===== src/rtl/proc_instr_sequencer.sv =====
// rtl/proc_instr_sequencer.sv - program-RAM driven instruction sequencer for the 16-bit host processor
module proc_instr_sequencer #(
    parameter int PROG_DEPTH = 16,
    parameter int PTR_W      = 4,
    parameter int TIMEOUT    = 64
) (
    input  logic             clk,
    input  logic             rst,
    input  logic             prog_we,
    input  logic [PTR_W-1:0] prog_addr,
    input  logic [42:0]      prog_data,
    input  logic [PTR_W:0]   run_len,
    input  logic             start,
    input  logic             proc_ready,
    input  logic             proc_halt,
    output logic [2:0]       opcode,
    output logic [7:0]       addr,
    output logic [15:0]      operand_a,
    output logic [15:0]      operand_b,
    output logic             execute,
    output logic             busy,
    output logic             done,
    output logic             error,
    output logic [PTR_W:0]   issued_count
);

    typedef enum logic [2:0] {S_IDLE, S_FETCH, S_ISSUE, S_RELEASE, S_DONE, S_ERROR} state_t;

    localparam logic [2:0]     OP_HALT  = 3'b111;
    localparam logic [PTR_W:0] DEPTH_L  = (PTR_W+1)'(PROG_DEPTH);
    localparam logic [PTR_W:0] ONE_L    = (PTR_W+1)'(1);
    localparam logic [15:0]    TMO_LAST = 16'(TIMEOUT - 1);

    state_t           state_q, state_d;
    logic [PTR_W-1:0] ptr_q, ptr_d;
    logic [PTR_W:0]   run_len_q, run_len_d;
    logic [15:0]      tmo_q, tmo_d;
    logic [2:0]       opcode_q, opcode_d;
    logic [7:0]       addr_q, addr_d;
    logic [15:0]      opa_q, opa_d;
    logic [15:0]      opb_q, opb_d;
    logic             execute_q, execute_d;
    logic             busy_q, busy_d;
    logic             done_q, done_d;
    logic             error_q, error_d;
    logic [PTR_W:0]   cnt_q, cnt_d;

    logic [42:0]      prog_mem [PROG_DEPTH];
    logic [42:0]      rd_word;
    logic [PTR_W:0]   ptr_inc;
    logic             idle_like;

    assign idle_like = (state_q == S_IDLE) || (state_q == S_DONE) || (state_q == S_ERROR);
    assign rd_word   = prog_mem[ptr_q];
    assign ptr_inc   = {1'b0, ptr_q} + ONE_L;

    // Program RAM has no reset; writes only land while no run is in flight.
    always_ff @(posedge clk) begin
        if (prog_we && idle_like) begin
            prog_mem[prog_addr] <= prog_data;
        end
    end

    always_comb begin
        state_d   = state_q;
        ptr_d     = ptr_q;
        run_len_d = run_len_q;
        tmo_d     = tmo_q;
        opcode_d  = opcode_q;
        addr_d    = addr_q;
        opa_d     = opa_q;
        opb_d     = opb_q;
        execute_d = execute_q;
        busy_d    = busy_q;
        done_d    = done_q;
        error_d   = error_q;
        cnt_d     = cnt_q;
        case (state_q)
            S_IDLE, S_DONE, S_ERROR: begin
                if (start) begin
                    // done and error are kept mutually exclusive: each reflects the last run outcome
                    if (run_len == '0) begin
                        state_d = S_DONE;
                        done_d  = 1'b1;
                        error_d = 1'b0;
                    end else if (proc_halt) begin
                        state_d = S_ERROR;
                        error_d = 1'b1;
                        done_d  = 1'b0;
                    end else begin
                        state_d   = S_FETCH;
                        run_len_d = (run_len > DEPTH_L) ? DEPTH_L : run_len;
                        ptr_d     = '0;
                        done_d    = 1'b0;
                        error_d   = 1'b0;
                        cnt_d     = '0;
                        busy_d    = 1'b1;
                    end
                end
            end
            S_FETCH: begin
                {opcode_d, addr_d, opa_d, opb_d} = rd_word;
                execute_d = 1'b1;
                tmo_d     = '0;
                state_d   = S_ISSUE;
            end
            S_ISSUE: begin
                // A nonzero counter means execute has already been seen by the processor for a cycle.
                if ((tmo_q != '0) && !proc_ready) begin
                    execute_d = 1'b0;
                    cnt_d     = cnt_q + ONE_L;
                    tmo_d     = '0;
                    state_d   = S_RELEASE;
                end else if (tmo_q == TMO_LAST) begin
                    execute_d = 1'b0;
                    busy_d    = 1'b0;
                    error_d   = 1'b1;
                    done_d    = 1'b0;
                    state_d   = S_ERROR;
                end else begin
                    tmo_d = tmo_q + 16'd1;
                end
            end
            S_RELEASE: begin
                if ((opcode_q == OP_HALT) || proc_halt) begin
                    busy_d  = 1'b0;
                    done_d  = 1'b1;
                    state_d = S_DONE;
                end else if (proc_ready) begin
                    ptr_d = ptr_inc[PTR_W-1:0];
                    if (ptr_inc == run_len_q) begin
                        busy_d  = 1'b0;
                        done_d  = 1'b1;
                        state_d = S_DONE;
                    end else begin
                        state_d = S_FETCH;
                    end
                end else if (tmo_q == TMO_LAST) begin
                    busy_d  = 1'b0;
                    error_d = 1'b1;
                    done_d  = 1'b0;
                    state_d = S_ERROR;
                end else begin
                    tmo_d = tmo_q + 16'd1;
                end
            end
            default: begin
                state_d = S_IDLE;
            end
        endcase
    end

    always_ff @(posedge clk) begin
        if (rst) begin
            state_q   <= S_IDLE;
            ptr_q     <= '0;
            run_len_q <= '0;
            tmo_q     <= '0;
            opcode_q  <= '0;
            addr_q    <= '0;
            opa_q     <= '0;
            opb_q     <= '0;
            execute_q <= 1'b0;
            busy_q    <= 1'b0;
            done_q    <= 1'b0;
            error_q   <= 1'b0;
            cnt_q     <= '0;
        end else begin
            state_q   <= state_d;
            ptr_q     <= ptr_d;
            run_len_q <= run_len_d;
            tmo_q     <= tmo_d;
            opcode_q  <= opcode_d;
            addr_q    <= addr_d;
            opa_q     <= opa_d;
            opb_q     <= opb_d;
            execute_q <= execute_d;
            busy_q    <= busy_d;
            done_q    <= done_d;
            error_q   <= error_d;
            cnt_q     <= cnt_d;
        end
    end

    assign opcode       = opcode_q;
    assign addr         = addr_q;
    assign operand_a    = opa_q;
    assign operand_b    = opb_q;
    assign execute      = execute_q;
    assign busy         = busy_q;
    assign done         = done_q;
    assign error        = error_q;
    assign issued_count = cnt_q;

endmodule


===== config.mk =====
export PLATFORM = ihp-sg13g2
export DESIGN_NAME = proc_instr_sequencer
export DESIGN_NICKNAME = d
export VERILOG_FILES = /design/src/rtl/proc_instr_sequencer.sv
export SDC_FILE = /design/constraint.sdc
export NUM_CORES = 1
export LEC_CHECK = 0
export ABC_AREA = 1
export BUFFER_PORTS_ARGS = -buffer_cell sg13g2_buf_1
export CAP_MARGIN = 20
export CORE_MARGIN = 25
export CORE_UTILIZATION = 62
export CTS_BUF_LIST = sg13g2_buf_4
export DETAILED_ROUTE_END_ITERATION = 12
export PLACE_DENSITY = 0.9
export SYNTH_ARGS = -nofsm -noshare
export SYNTH_HDL_FRONTEND = slang
export SYNTH_SLANG_ARGS = --single-unit

===== constraint.sdc =====
create_clock -name clk -period 1.45 [get_ports clk]
set_input_delay 0.145 -clock clk [delete_from_list [all_inputs] [get_ports clk]]
set_output_delay 0.145 -clock clk [all_outputs]
set_load 0.005 [all_outputs]

==> impl_summary.md, run 1 <==
Pwr
The power density over the cells is 766 nW/um2. The analysis attributes to net switching a power of 0.0159 W. The proportion of power drawn by the clock network is 0.167.

Of the total power, the share spent switching nets is 0.251. The sequential power share is 0.661. Summed over all cells, the static leakage comes to 1990 nW.

The share of total power dissipated in combinational logic is 0.172. Internal power comes to 0.0474 W. The maximum vdd ir drop is 0.0180 V.

Floorplan
The total die area is 139000 um2. The overall die width is 373 um. The vertical extent of the die is 373 um. The area of the placeable core is 102000 um2. The top-level port count is 110. For this configuration, the core starts out at a cell density of 0.631.

The row count is 84. The flow inserted 0 tap cells.

Yosys
The most used flip-flop cell after synthesis is sg13g2_dfrbpq_1. The cell area after synthesis is 64500 um2. The share of the Yosys chip area taken by registers is 0.583. The share of synthesized area in the top cell type comes to 0.583. Yosys instantiated no cell more often than sg13g2_nand2_1.

The per-instance average area after synthesis is 16.5 um2. The count of unique library cells instantiated by Yosys is 28. The cell count after synthesis came out at 3918. The synthesized design spends more area on one cell type than any other, namely sg13g2_dfrbpq_1.

In this run, synthesis produced a sequential element count of 768. Ranked by total cell area, the synthesized netlist is headed by sg13g2_dfrbpq_1, sg13g2_o21ai_1, sg13g2_nand2_1, sg13g2_nand3_1, sg13g2_nand2b_1. In the synthesized netlist, the cells that appear most often are sg13g2_nand2_1, sg13g2_o21ai_1, sg13g2_dfrbpq_1. For this run, the number of Yosys warnings is 1.

Finish
The number of antenna diodes in the final layout is 0. The number of nets in the layout is 5453. The number of fill cells is 3159.

The post-route cell area is 82600 um2. For this run, the number of standard cells in the final layout without fillers is 5446. From synthesis to final layout, the design area changed by 28.1%. The sequential cells in the finished layout cover a total of 37600 um2. The multi-input combinational cells in the finished layout cover a total of 23600 um2.

Of the cells placed in the final design, the portion with a size suffix greater than 1 is 0.130.

STA
The worst path setup slack after routing is -248 ps. The final hold violation count is 0. The total setup violations reported at the end of the flow is 393. The max-slew violation total from the final report is 0.

The slew of the pin with the lowest slew margin is 340 ps. The number of max-fanout violations in the final report is 1. The maximum clock frequency is 589 MHz. Setup repair after global routing could not meet its margin everywhere. The worst slew slack as a fraction of its limit is 0.864. The time the worst path needs with I/O delays and setup is 1700 ps. The share of the cycle needed by the critical path after routing is 1.17. On the final layout, the worst clock skew is 44.6 ps.

Global routing
Entering global routing, the biggest net connects 17 pins. The wire length of the first global-routing pass is 232000 um. The number of antenna violations at the first check in global routing is 1. After global routing the overflow that remains totals 0. Across every metal layer, demand over resource in global routing totals 0.141. The number of global-route vias before repair is 32100.

Detailed routing
The final layout contains routed wiring with a total length of 201000 um. The routed layout has 38700 vias. The final routed DRC violation total is 0. After detailed routing, the average wire length per cell comes to 36.9 um. The number of iterations in the first detailed-routing pass is 5. The detail route stage leaves a number of antenna-violating nets equal to 0. The detailed-route vias per instance is 7.11.

The initial DRC count is 4948.

Placement
The count of port buffers added during placement is 109. The weighted congestion at the end of routability-driven global placement is 0.492. Detailed placement finished with a half-perimeter wire length of 109000 um. The number of cells in the design after placement is 5060. The post-detailed-placement cell area is 74100 um2.

Clock tree
The clock tree from TritonCTS is built. Counting the buffers created by CTS gives 178. In this run the number of H-tree levels came out at 5. The worst-case clock buffer depth is 4. The clock insertion delay at the later pin of the skew report is 650 ps.

The clock slew seen by the registers of the worst setup and hold paths is 60 ps. Clock tree synthesis selected as its root buffer the cell sg13g2_buf_4. Clock tree synthesis found a total of 768 sinks.

Min path
The worst min-delay path endpoint is prog_mem[0][21]. The launch instance of the worst min-delay path is prog_data[21]. The kind of path behind the tightest hold check is input port to flip-flop. The worst hold path was traced through 4 stages.

Critical path
The worst setup path is of the flip-flop to flip-flop kind. In this run the critical register-to-register path is captured at prog_mem[0][27]. Setup slack on the worst reg-to-reg path comes out at -250 ps.

The depth of the most critical reg-to-reg path is 12. The biggest fanout along the worst timing path is 8. The element type at the critical path start is a flip-flop. The critical path required time is 1900 ps.

The element type at the critical path end is a flip-flop. The origin of the critical flop-to-flop path is state_q[2]. The worst endpoint data arrival time is 2150 ps.

Run
Max-cap violations in this run came to 0.

Outcome
The final reports fail on fanout limit, setup timing. The flow ran to the end, but the final reports show violations.
area by class of cell:
cell class,count,area share
Timing Repair Buffer,891,0.150
Clock buffer,179,0.0314
Sequential cell,768,0.455
Clock inverter,52,0.00367
Inverter,105,0.00718
Tie cell,768,0.0674
Multi-Input combinational cell,2683,0.285
per-layer routing:
layer   GRT usage  up-vias  wire [um]
Metal3      0.212     4460      74800
Metal2      0.352    18000      86600
Metal4     0.0164      180      38200
Metal5          0        -       1220
Metal1          -    16100          -
kinds of logic after synthesis:
family | count (synthesis) | synth area share
and+or+nand+nor | 1541 | 0.192
AOI/OAI and AO/OA | 1134 | 0.166
DFF | 768 | 0.583
buffers and inverters | 466 | 0.0571
xor gates and xnor gates | 8 | 0.00180
other | 1 | 0.000113
flip-flops by register name (all words and copies together), names as in the netlist:
name	count
addr	8
ptr_q	4
operand_b	16
prog_mem	688
error	1
done	1
busy	1
issued_count	5
execute	1
operand_a	16
run_len_q	5
opcode	3
tmo_q	16
state_q	3
critical path, stage by stage (launching register included):
cell	delay [ps]
sg13g2_dfrbpq_2	210
sg13g2_inv_4	30
sg13g2_nand2_2	40
sg13g2_nand2_2	80
sg13g2_inv_2	50
sg13g2_nand2_2	130
sg13g2_nor3_2	220
sg13g2_buf_2	150
sg13g2_nand2_2	100
sg13g2_buf_8	140
sg13g2_buf_16	90
sg13g2_buf_16	70
sg13g2_o21ai_1	210
worst max path at each step:
stage	from	end	slack, ps	cells past startpoint
after CTS	ptr_q[1]	operand_a[2]	-20	12
after floorplan	state_q[2]	tmo_q[15]	130	13
final	state_q[2]	prog_mem[0][27]	-250	12
after detailed placement	ptr_q[1]	operand_a[8]	-400	13
after global placement	state_q[2]	prog_mem[7][13]	-160	10
after global routing	state_q[2]	prog_mem[0][27]	-320	12
cells in the final DEF (no fill, tap or decap), types with 10 or more instances in the layout:
master and count:
sg13g2_a22oi_1 55, sg13g2_nor2_2 13, sg13g2_buf_2 125, sg13g2_buf_16 62, sg13g2_nand3_1 298, sg13g2_dfrbpq_1 758, sg13g2_inv_1 138, sg13g2_a221oi_1 59
sg13g2_nand2b_1 255, sg13g2_dfrbpq_2 10, sg13g2_buf_1 428, sg13g2_inv_2 17, sg13g2_buf_4 263, sg13g2_a21oi_2 26, sg13g2_o21ai_1 805, sg13g2_nor2_1 87
sg13g2_buf_8 133, sg13g2_dlygate4sd3_1 58, sg13g2_and2_1 15, sg13g2_nand2_1 794, sg13g2_nand2_2 42, sg13g2_a21oi_1 187, sg13g2_tiehi 768
what timing repair did:
action,4_1_cts,5_1_grt
setup buffers,11,90
pin swaps,13,124
gates resized for setup,79,441
hold buffers,59,0
endpoints found under the setup margin,657,659
endpoints found under the hold margin,501,0
stage by stage:
stage                     hold slack (ps)  setup TNS [ps]   util  power, W  worst slack (ps)
final                                98.3          -21500  0.808    0.0633              -248
after global routing                 34.2          -43010  0.808    0.0649              -318
after CTS                            57.1           -26.9  0.767    0.0597             -18.7
after detailed placement              278          -59310  0.725    0.0500              -402
after global placement                273           -9880  0.724    0.0491              -158
after floorplan                       265               0      -    0.0467               128
power by group through the flow:
stage / sequential, W / clock (W) / combinational [W]
3_5_place_dp: 0.0414 / 0 / 0.00860
2_1_floorplan: 0.0404 / 0 / 0.00635
6_report: 0.0418 / 0.0106 / 0.0109
5_1_grt: 0.0421 / 0.0111 / 0.0117
3_3_place_gp: 0.0412 / 0 / 0.00798
4_1_cts: 0.0411 / 0.00973 / 0.00889
(Power assumes the default switching activity.)
==> inputs of run 2 (changes only) <==
--- a/config.mk
+++ b/config.mk
@@ -12,7 +12,7 @@
 export CORE_UTILIZATION = 62
 export CTS_BUF_LIST = sg13g2_buf_4
 export DETAILED_ROUTE_END_ITERATION = 12
-export PLACE_DENSITY = 0.9
+export PLACE_DENSITY = 0.91
 export SYNTH_ARGS = -nofsm -noshare
 export SYNTH_HDL_FRONTEND = slang
 export SYNTH_SLANG_ARGS = --single-unit
==> run 2 against run 1 <==
The run still ends with fanout limit, setup timing unresolved. Flip-flop and latch count unchanged. Worst hold slack better by 28 ps. Worst setup slack better by 110 ps. Sequential share of layout area up 0.27 points. Routed wire length down 1.4%. Final cell count up 0.51%. Critical path depth unchanged. Via count about the same. Global-route usage up 0.61 points. Critical endpoint is now opcode[1]. Largest cell class unchanged.
==> impl_summary.md, run 2 (same netlist as run 1, synthesis figures left out) <==
Finish
The number of flip-flops in the largest register came to 688 (unchanged). The utilization after layout is 0.803 (-0.00479). Compared with the post-synthesis result, the final layout area differs by 27.4%. The top cell types in the final layout, fill and taps aside, are sg13g2_o21ai_1, sg13g2_nand2_1, sg13g2_tiehi.

The non-filler instance count after layout is 5474 (+0.51%). The post-route cell area was 82100 um2 (-0.59%). The fraction of final layout cells sized beyond drive strength 1 is 0.126 (-0.00432). The top register by number of flip-flops is prog_mem. The number of fill cells is 3161 (+0.063%). The antenna diode count came to 0 (unchanged). The number of nets in the layout was 5462 (+0.17%). The most frequent standard cell in the layout excluding fill and tap cells is sg13g2_o21ai_1.

Placement
The setup slack after placement came to -357 ps (+44.8 ps). The count of port buffers added during placement is 109 (unchanged). The weighted congestion at the end of routability-driven global placement is 0.492 (+0.14%).

The number of cells in the design after placement came to 5076 (+0.32%). The placed wire-length estimate came to 110000 um (+1.3%). The post-detailed-placement cell area came to 74800 um2 (+0.97%).

Clock tree
The clock slew seen by the registers of the worst setup and hold paths came to 50 ps (about the same). The root buffer cell chosen for the clock tree is sg13g2_buf_4. The clock sink count is 768 (unchanged). TritonCTS built the clock tree.

The level count of the clock H-tree came to 5 (unchanged). The clock insertion delay at the later pin of the skew report is 640 ps (about the same). The TritonCTS buffer count is 178 (unchanged). The worst-case clock buffer depth is 4 (unchanged).

Pwr
The maximum vdd ir drop is 0.0180 V (-0.17%). The part of the total power dissipated in combinational logic is 0.171 (about the same). The sequential power share is 0.660 (about the same). The internal cell power is 0.0474 W (about the same). The power density over the cells is 770 nW/um2 (+0.55%).

The proportion of power drawn by the clock network is 0.170 (+0.003). The net load switching power is 0.0158 W (-0.47%). The static leakage power is 2010 nW (+0.95%). The switching power share of the total is 0.250 (-0.00107).

The overall power came to 0.0633 W (about the same).

Critical path
The critical path required time is 1920 ps (+20 ps). The slack of the worst reg-to-reg path is -130 ps (+110 ps). The delay contributed by the slowest stage of the critical path is 240 ps (+20 ps). The worst setup path is of the flip-flop to flip-flop kind. The depth of the most critical reg-to-reg path is 12 (unchanged). The biggest fanout along the worst timing path was 7 (-1). The endpoint identified for the worst register-to-register timing path is opcode[1]. The element type at the critical path end is a flip-flop. In this run the critical register-to-register path is launched from ptr_q[0].

Traced cell by cell, the critical path runs through buf_8 > inv_2 > buf_8 > buf_8 > buf_4 > nand2b_1 > nand3_1 > nand3_1 > nand3_1 > a21oi_2 > a21oi_2 > nor2_2. STA classifies the critical path startpoint as a flip-flop. The library cell contributing the largest single delay on the critical path is sg13g2_dfrbpq_2. The timing startpoint of the critical path is ptr_q[0]. The worst endpoint data arrival time is 2050 ps (-100 ps).

Detailed routing
The detailed-route vias per instance is 7.07 (-0.47%). The final routed DRC violation total is 0 (unchanged). The overall via count from detail_route is 38700 (+0.047%). The post-detailed-route count of antenna-violating nets is 0 (unchanged).

The post-detailed-route wirelength per cell came to 36.2 um (-1.9%). The final wirelength came to 198000 um (-1.4%). The initial DRC count is 5263 (+6.4%). The number of iterations in the first detailed-routing pass is 5 (unchanged).

STA
The share of the cycle needed by the critical path after routing was 1.09 (-0.0789). The max-slew violation total from the final report was 0 (unchanged). The worst slew slack as a fraction of its limit came to 0.873 (+0.00840). The final hold violation count is 0 (unchanged). The total setup violations reported at the end of the flow is 287 (-27%).

The number of max-fanout violations in the final report came to 1 (unchanged). The final clock skew is 41.7 ps (-2.89 ps). The worst path setup slack after routing is -133 ps (+114 ps). The time the worst path needs with I/O delays and setup came to 1580 ps (-114 ps). Setup repair after global routing could not meet its margin everywhere. The maximum clock frequency is 632 MHz (+7.2%).

The slew of the pin with the lowest slew margin came to 319 ps (-21.1 ps).

Floorplan
The total die area is 139000 um2 (unchanged). The vertical extent of the die is 373 um (unchanged). The top-level port count was 110 (unchanged). The overall die width is 373 um (unchanged). The row count is 84 (unchanged). The tapcell count is 0 (unchanged). The initial core utilization was 0.631 (unchanged). The area of the placeable core is 102000 um2 (unchanged).

Min path
The number of cells on the worst hold path is 4 (unchanged). The launch instance of the worst min-delay path is prog_data[31]. The worst min-delay path endpoint is prog_mem[10][31]. The path class of the tightest hold or removal check is input port to flip-flop.

Global routing
The maximum number of pins on one net before global-route repair is 17 (unchanged). The total congestion overflow was 0 (unchanged). The global-route usage over all layers is 0.147 (+0.00611). The wire length of the first global-routing pass is 242000 um (+4.0%). The number of antenna violations at the first check in global routing is 1 (unchanged).

The number of global-route vias before repair is 32800 (+2.1%).

Outcome
The flow ran to the end, but the final reports show violations. The checks that failed: fanout limit, setup timing.

Run
The number of max-cap violations was 0 (unchanged).
==> run 2: layout make-up <==
cell class	count	area (um2)	area share
inverters	105	590	0.00718
clock buffers	179	2600	0.0316
tie cells	768	5570	0.0679
repair buffers	900	11800	0.144
multi-input cells	2683	23500	0.286
flip-flops and latches	768	37600	0.458
clock inverters	71	425	0.00517
==> run 2: what timing repair did <==
action	4_1_cts	5_1_grt
hold buffers	55	3
setup buffers	8	85
resized for setup	62	301
setup endpoints to repair	628	545
pin swaps	11	82
hold endpoints to repair	491	2
==> run 2: worst max-delay path by stage <==
stage / endpoint / cells after the start / slack, ps
CTS: operand_a[0] / 12 / 4
finish: opcode[1] / 12 / -130
global route: opcode[1] / 12 / -170
detailed placement: prog_mem[4][13] / 11 / -360
floorplan: tmo_q[15] / 13 / 130
global placement: prog_mem[5][3] / 10 / -100
==> run 2: worst max-delay path, delay by kind of cell (launching register included) <==
| kind | cells | cell delay (ps) |
|---|---|---|
| AOI/OAI and AO/OA | 2 | 250 |
| and+or+nand+nor | 5 | 510 |
| buffers and inverters | 5 | 450 |
| DFF | 1 | 240 |
==> run 2: power by group through the flow <==
stage	Clock [W]	Combinational, W	Sequential (W)
final	0.0107	0.0108	0.0417
after floorplan	0	0.00635	0.0404
after detailed placement	0	0.00867	0.0414
after CTS	0.00995	0.00905	0.0411
after global routing	0.0113	0.0116	0.0420
after global placement	0	0.00800	0.0411
==> run 2: stage by stage <==
stage / hold slack, ps / TNS [ps]
6_report: 126 / -8570
5_1_grt: 28.9 / -22400
4_1_cts: 11.4 / 0
3_5_place_dp: 278 / -37760
3_3_place_gp: 274 / -5100
2_1_floorplan: 265 / 0
==> run 2: layer usage <==
| layer | vias to the layer above | track usage | wire [um] |
|---|---|---|---|
| Metal5 | - | 0.000320 | 969 |
| Metal2 | 18100 | 0.380 | 86600 |
| Metal1 | 16100 | - | - |
| Metal3 | 4362 | 0.209 | 74300 |
| Metal4 | 156 | 0.0184 | 36200 |
==> inputs of run 3 (changes only) <==
--- a/config.mk
+++ b/config.mk
@@ -9,10 +9,10 @@
 export BUFFER_PORTS_ARGS = -buffer_cell sg13g2_buf_1
 export CAP_MARGIN = 20
 export CORE_MARGIN = 25
-export CORE_UTILIZATION = 62
+export CORE_UTILIZATION = 56
 export CTS_BUF_LIST = sg13g2_buf_4
 export DETAILED_ROUTE_END_ITERATION = 12
-export PLACE_DENSITY = 0.91
+export PLACE_DENSITY = 0.87
 export SYNTH_ARGS = -nofsm -noshare
 export SYNTH_HDL_FRONTEND = slang
 export SYNTH_SLANG_ARGS = --single-unit
==> constraint.sdc (replaced) <==
create_clock -name clk -period 1.3 [get_ports clk]
set_input_delay 0.13 -clock clk [delete_from_list [all_inputs] [get_ports clk]]
set_output_delay 0.13 -clock clk [all_outputs]
set_load 0.005 [all_outputs]
==> run 3 against run 2 <==
The flow still finishes with violations (fanout limit, setup timing). Register-to-register slack got worse by 310 ps. Maximum frequency down 9.2%. Die area is 9.2% higher. Worst hold slack worse by 59 ps. Non-clock buffer count grew 203. Routed wire length rose by 30%. Design area increased by 14%. Largest cell class unchanged.
==> impl_summary.md, run 3 (same netlist as run 1, synthesis figures left out) <==
Clock tree
The TritonCTS buffer count is 182 (+2.2%). The level count of the clock H-tree is 5 (unchanged). The clock sink count is 768 (unchanged). The clock slew seen by the registers of the worst setup and hold paths is 60 ps (about the same). The clock insertion delay at the later pin of the skew report is 680 ps (+40 ps). TritonCTS built the clock tree. The cell at the root of the clock tree is sg13g2_buf_4. The worst-case clock buffer depth is 4 (unchanged).

Detailed routing
The overall via count from detail_route is 43400 (+12%). The post-detailed-route count of antenna-violating nets is 0 (unchanged). The number of iterations in the first detailed-routing pass is 6 (+1).

The detailed-route vias per instance is 7.64 (+8.1%). The initial DRC count is 6813 (+29%). The final routed DRC violation total came to 0 (unchanged).

The final wirelength is 258000 um (+30%). The post-detailed-route wirelength per cell came to 45.4 um (+26%).

Global routing
The Metal3 usage in global routing is 0.218 (+0.00859). The wire length of the first global-routing pass is 286000 um (+18%). The Metal2 routing resource usage after global routing is 0.405 (+0.0244). The total congestion overflow is 0 (unchanged). The number of antenna violations at the first check in global routing is 1 (unchanged). The maximum number of pins on one net before global-route repair is 17 (unchanged). The global-route layer with the greatest usage is Metal2. The Metal4 capacity usage during global routing came to 0.0437 (+0.0254). The global-route usage over all layers is 0.161 (+0.0136).

The number of global-route vias before repair is 35900 (+9.4%).

Min path
In this run the worst hold path is classified as input port to flip-flop. The startpoint identified for the worst hold timing path is prog_data[23]. The worst hold path terminates at prog_mem[8][23]. The number of cells on the worst hold path was 4 (unchanged).

Critical path
The signal on the critical path passes through buf_8 > xor2_1 > and2_1 > o21ai_1 > nor2_1 > nand3_1 > nand2_1 > nand2_2 > o21ai_1 > a21oi_1. STA classifies the critical path endpoint as a flip-flop. The worst flop-to-flop path endpoint is busy. The delay contributed by the slowest stage of the critical path is 280 ps (+40 ps).

The startpoint identified for the worst register-to-register timing path is ptr_q[0]. Among all stages on the critical path, the largest delay is contributed by sg13g2_dfrbpq_2. The slack of the worst reg-to-reg path is -440 ps (-310 ps). The biggest fanout along the worst timing path is 5 (-2). The worst endpoint data arrival time was 2230 ps (+180 ps). The element type at the critical path start is a flip-flop.

The worst setup path category is flip-flop to flip-flop. The cell that appears most often on the critical path is sg13g2_o21ai_1. The depth of the most critical reg-to-reg path was 10 (-2).

The critical path required time came to 1790 ps (-130 ps).

STA
The slew of the pin with the lowest slew margin is 377 ps (+57.7 ps). The worst slew slack as a fraction of its limit is 0.850 (-0.0230). The time the worst path needs with I/O delays and setup is 1740 ps (+160 ps). The final clock skew was 55.2 ps (+13.5 ps). The worst path setup slack after routing is -444 ps (-310 ps). The maximum clock frequency was 573 MHz (-9.2%). Setup repair after global routing could not meet its margin everywhere. The max-slew violation total from the final report was 0 (unchanged). The share of the cycle needed by the critical path after routing is 1.34 (+0.249). The number of max-fanout violations in the final report is 1 (unchanged). The final hold violation count is 0 (unchanged). The total setup violations reported at the end of the flow is 765 (+170%).

Placement
The weighted congestion at the end of routability-driven global placement is 0.483 (-1.8%). The placed wire-length estimate came to 111000 um (+0.51%). The setup slack after placement is -333 ps (+24.3 ps). The count of port buffers added during placement is 109 (unchanged).

Pwr
The overall power was 0.0750 W (+19%). The static leakage power is 2400 nW (+19%). The power density over the cells came to 802 nW/um2 (+4.2%). The maximum vdd ir drop is 0.0212 V (+18%).

Finish
The register with the most flip-flops in the final layout is prog_mem. The most frequent standard cell in the layout excluding fill and tap cells is sg13g2_o21ai_1. The fraction of final layout cells sized beyond drive strength 1 is 0.187 (+0.0611). From synthesis to final layout, the design area changed by 45.0%. The number of flip-flops in the largest register is 688 (unchanged). The footprint of the flip-flops and latches is 37600 um2 (unchanged). The number of nets in the layout is 5669 (+3.8%).

The antenna diode count came to 0 (unchanged). The number of fill cells is 2923 (-7.5%). In the layout the commonest cells are sg13g2_o21ai_1, sg13g2_tiehi, sg13g2_dfrbpq_1. The area taken by multi-input logic gates was 24100 um2 (+2.8%).

Outcome
The final reports fail on fanout limit, setup timing. The flow ran to the end, but the final reports show violations.

Floorplan
The tapcell count came to 0 (unchanged). The vertical extent of the die is 389 um (+4.5%). The overall die width is 389 um (+4.5%). The total die area was 152000 um2 (+9.2%).

The top-level port count was 110 (unchanged). The area of the placeable core is 114000 um2 (+11%). The row count came to 89 (+6.0%). The initial core utilization is 0.566 (-0.0649).

Run
The number of max-cap violations is 0 (unchanged).
-- run 3: final cells by class --
type,instances,share of cell area
clock inverters,57,0.00340
repair buffers,1103,0.241
clock buffers,187,0.0290
flip-flops and latches,768,0.403
inverters,105,0.00654
tie cells,768,0.0596
multi-input cells,2683,0.258
-- run 3: metal layers --
metal	wire [um]	share of wire
Metal3	90500	0.35
Metal4	63000	0.24
Metal5	2780	0.011
Metal2	101000	0.39
-- run 3: critical path, delay by kind of cell (launching register included) --
| kind | cells | cell delay [ps] |
|---|---|---|
| AO/OA/AOI/OAI | 3 | 400 |
| XOR/XNOR | 1 | 260 |
| buffers and inverters | 1 | 120 |
| flip-flops | 1 | 280 |
| AND/OR/NAND/NOR | 5 | 530 |
-- run 3: how the worst max path moves through the flow --
stage                           from             to  cells after the start
after global placement      ptr_q[2]  operand_b[11]                      9
final                       ptr_q[0]           busy                     10
after detailed placement    ptr_q[2]  operand_b[11]                      9
after CTS                 state_q[2]      tmo_q[15]                     12
after global routing        ptr_q[0]        addr[6]                     11
after floorplan           state_q[2]      tmo_q[14]                     14
-- run 3: report_power, final --
part / switching [W] / internal, W
clock: 0.00748 / 0.00546
sequential: 0.00462 / 0.0429
combinational: 0.00895 / 0.00567
-- run 3: what timing repair did --
item                                    in CTS  in global routing
endpoints found under the setup margin     735                765
pin swaps                                   40                144
gates resized for setup                    464                646
hold buffers                                56                  2
endpoints found under the hold margin      578                 13
setup buffers                               75                172
-- run 3: metrics by stage --
| step | area [um2] | util | hold slack (ps) | cells | setup TNS [ps] |
|---|---|---|---|---|---|
| global placement | 76800 | 0.674 | 274 | 5153 | -14910 |
| CTS | 86200 | 0.756 | -189 | 5533 | -11850 |
| floorplan | 70100 | - | 253 | 4685 | -17.0 |
| finish | 93500 | 0.820 | 67.5 | 5671 | -144440 |
| global route | 93500 | 0.820 | 0.585 | 5671 | -183300 |
| detailed placement | 76800 | 0.674 | 279 | 5160 | -66510 |
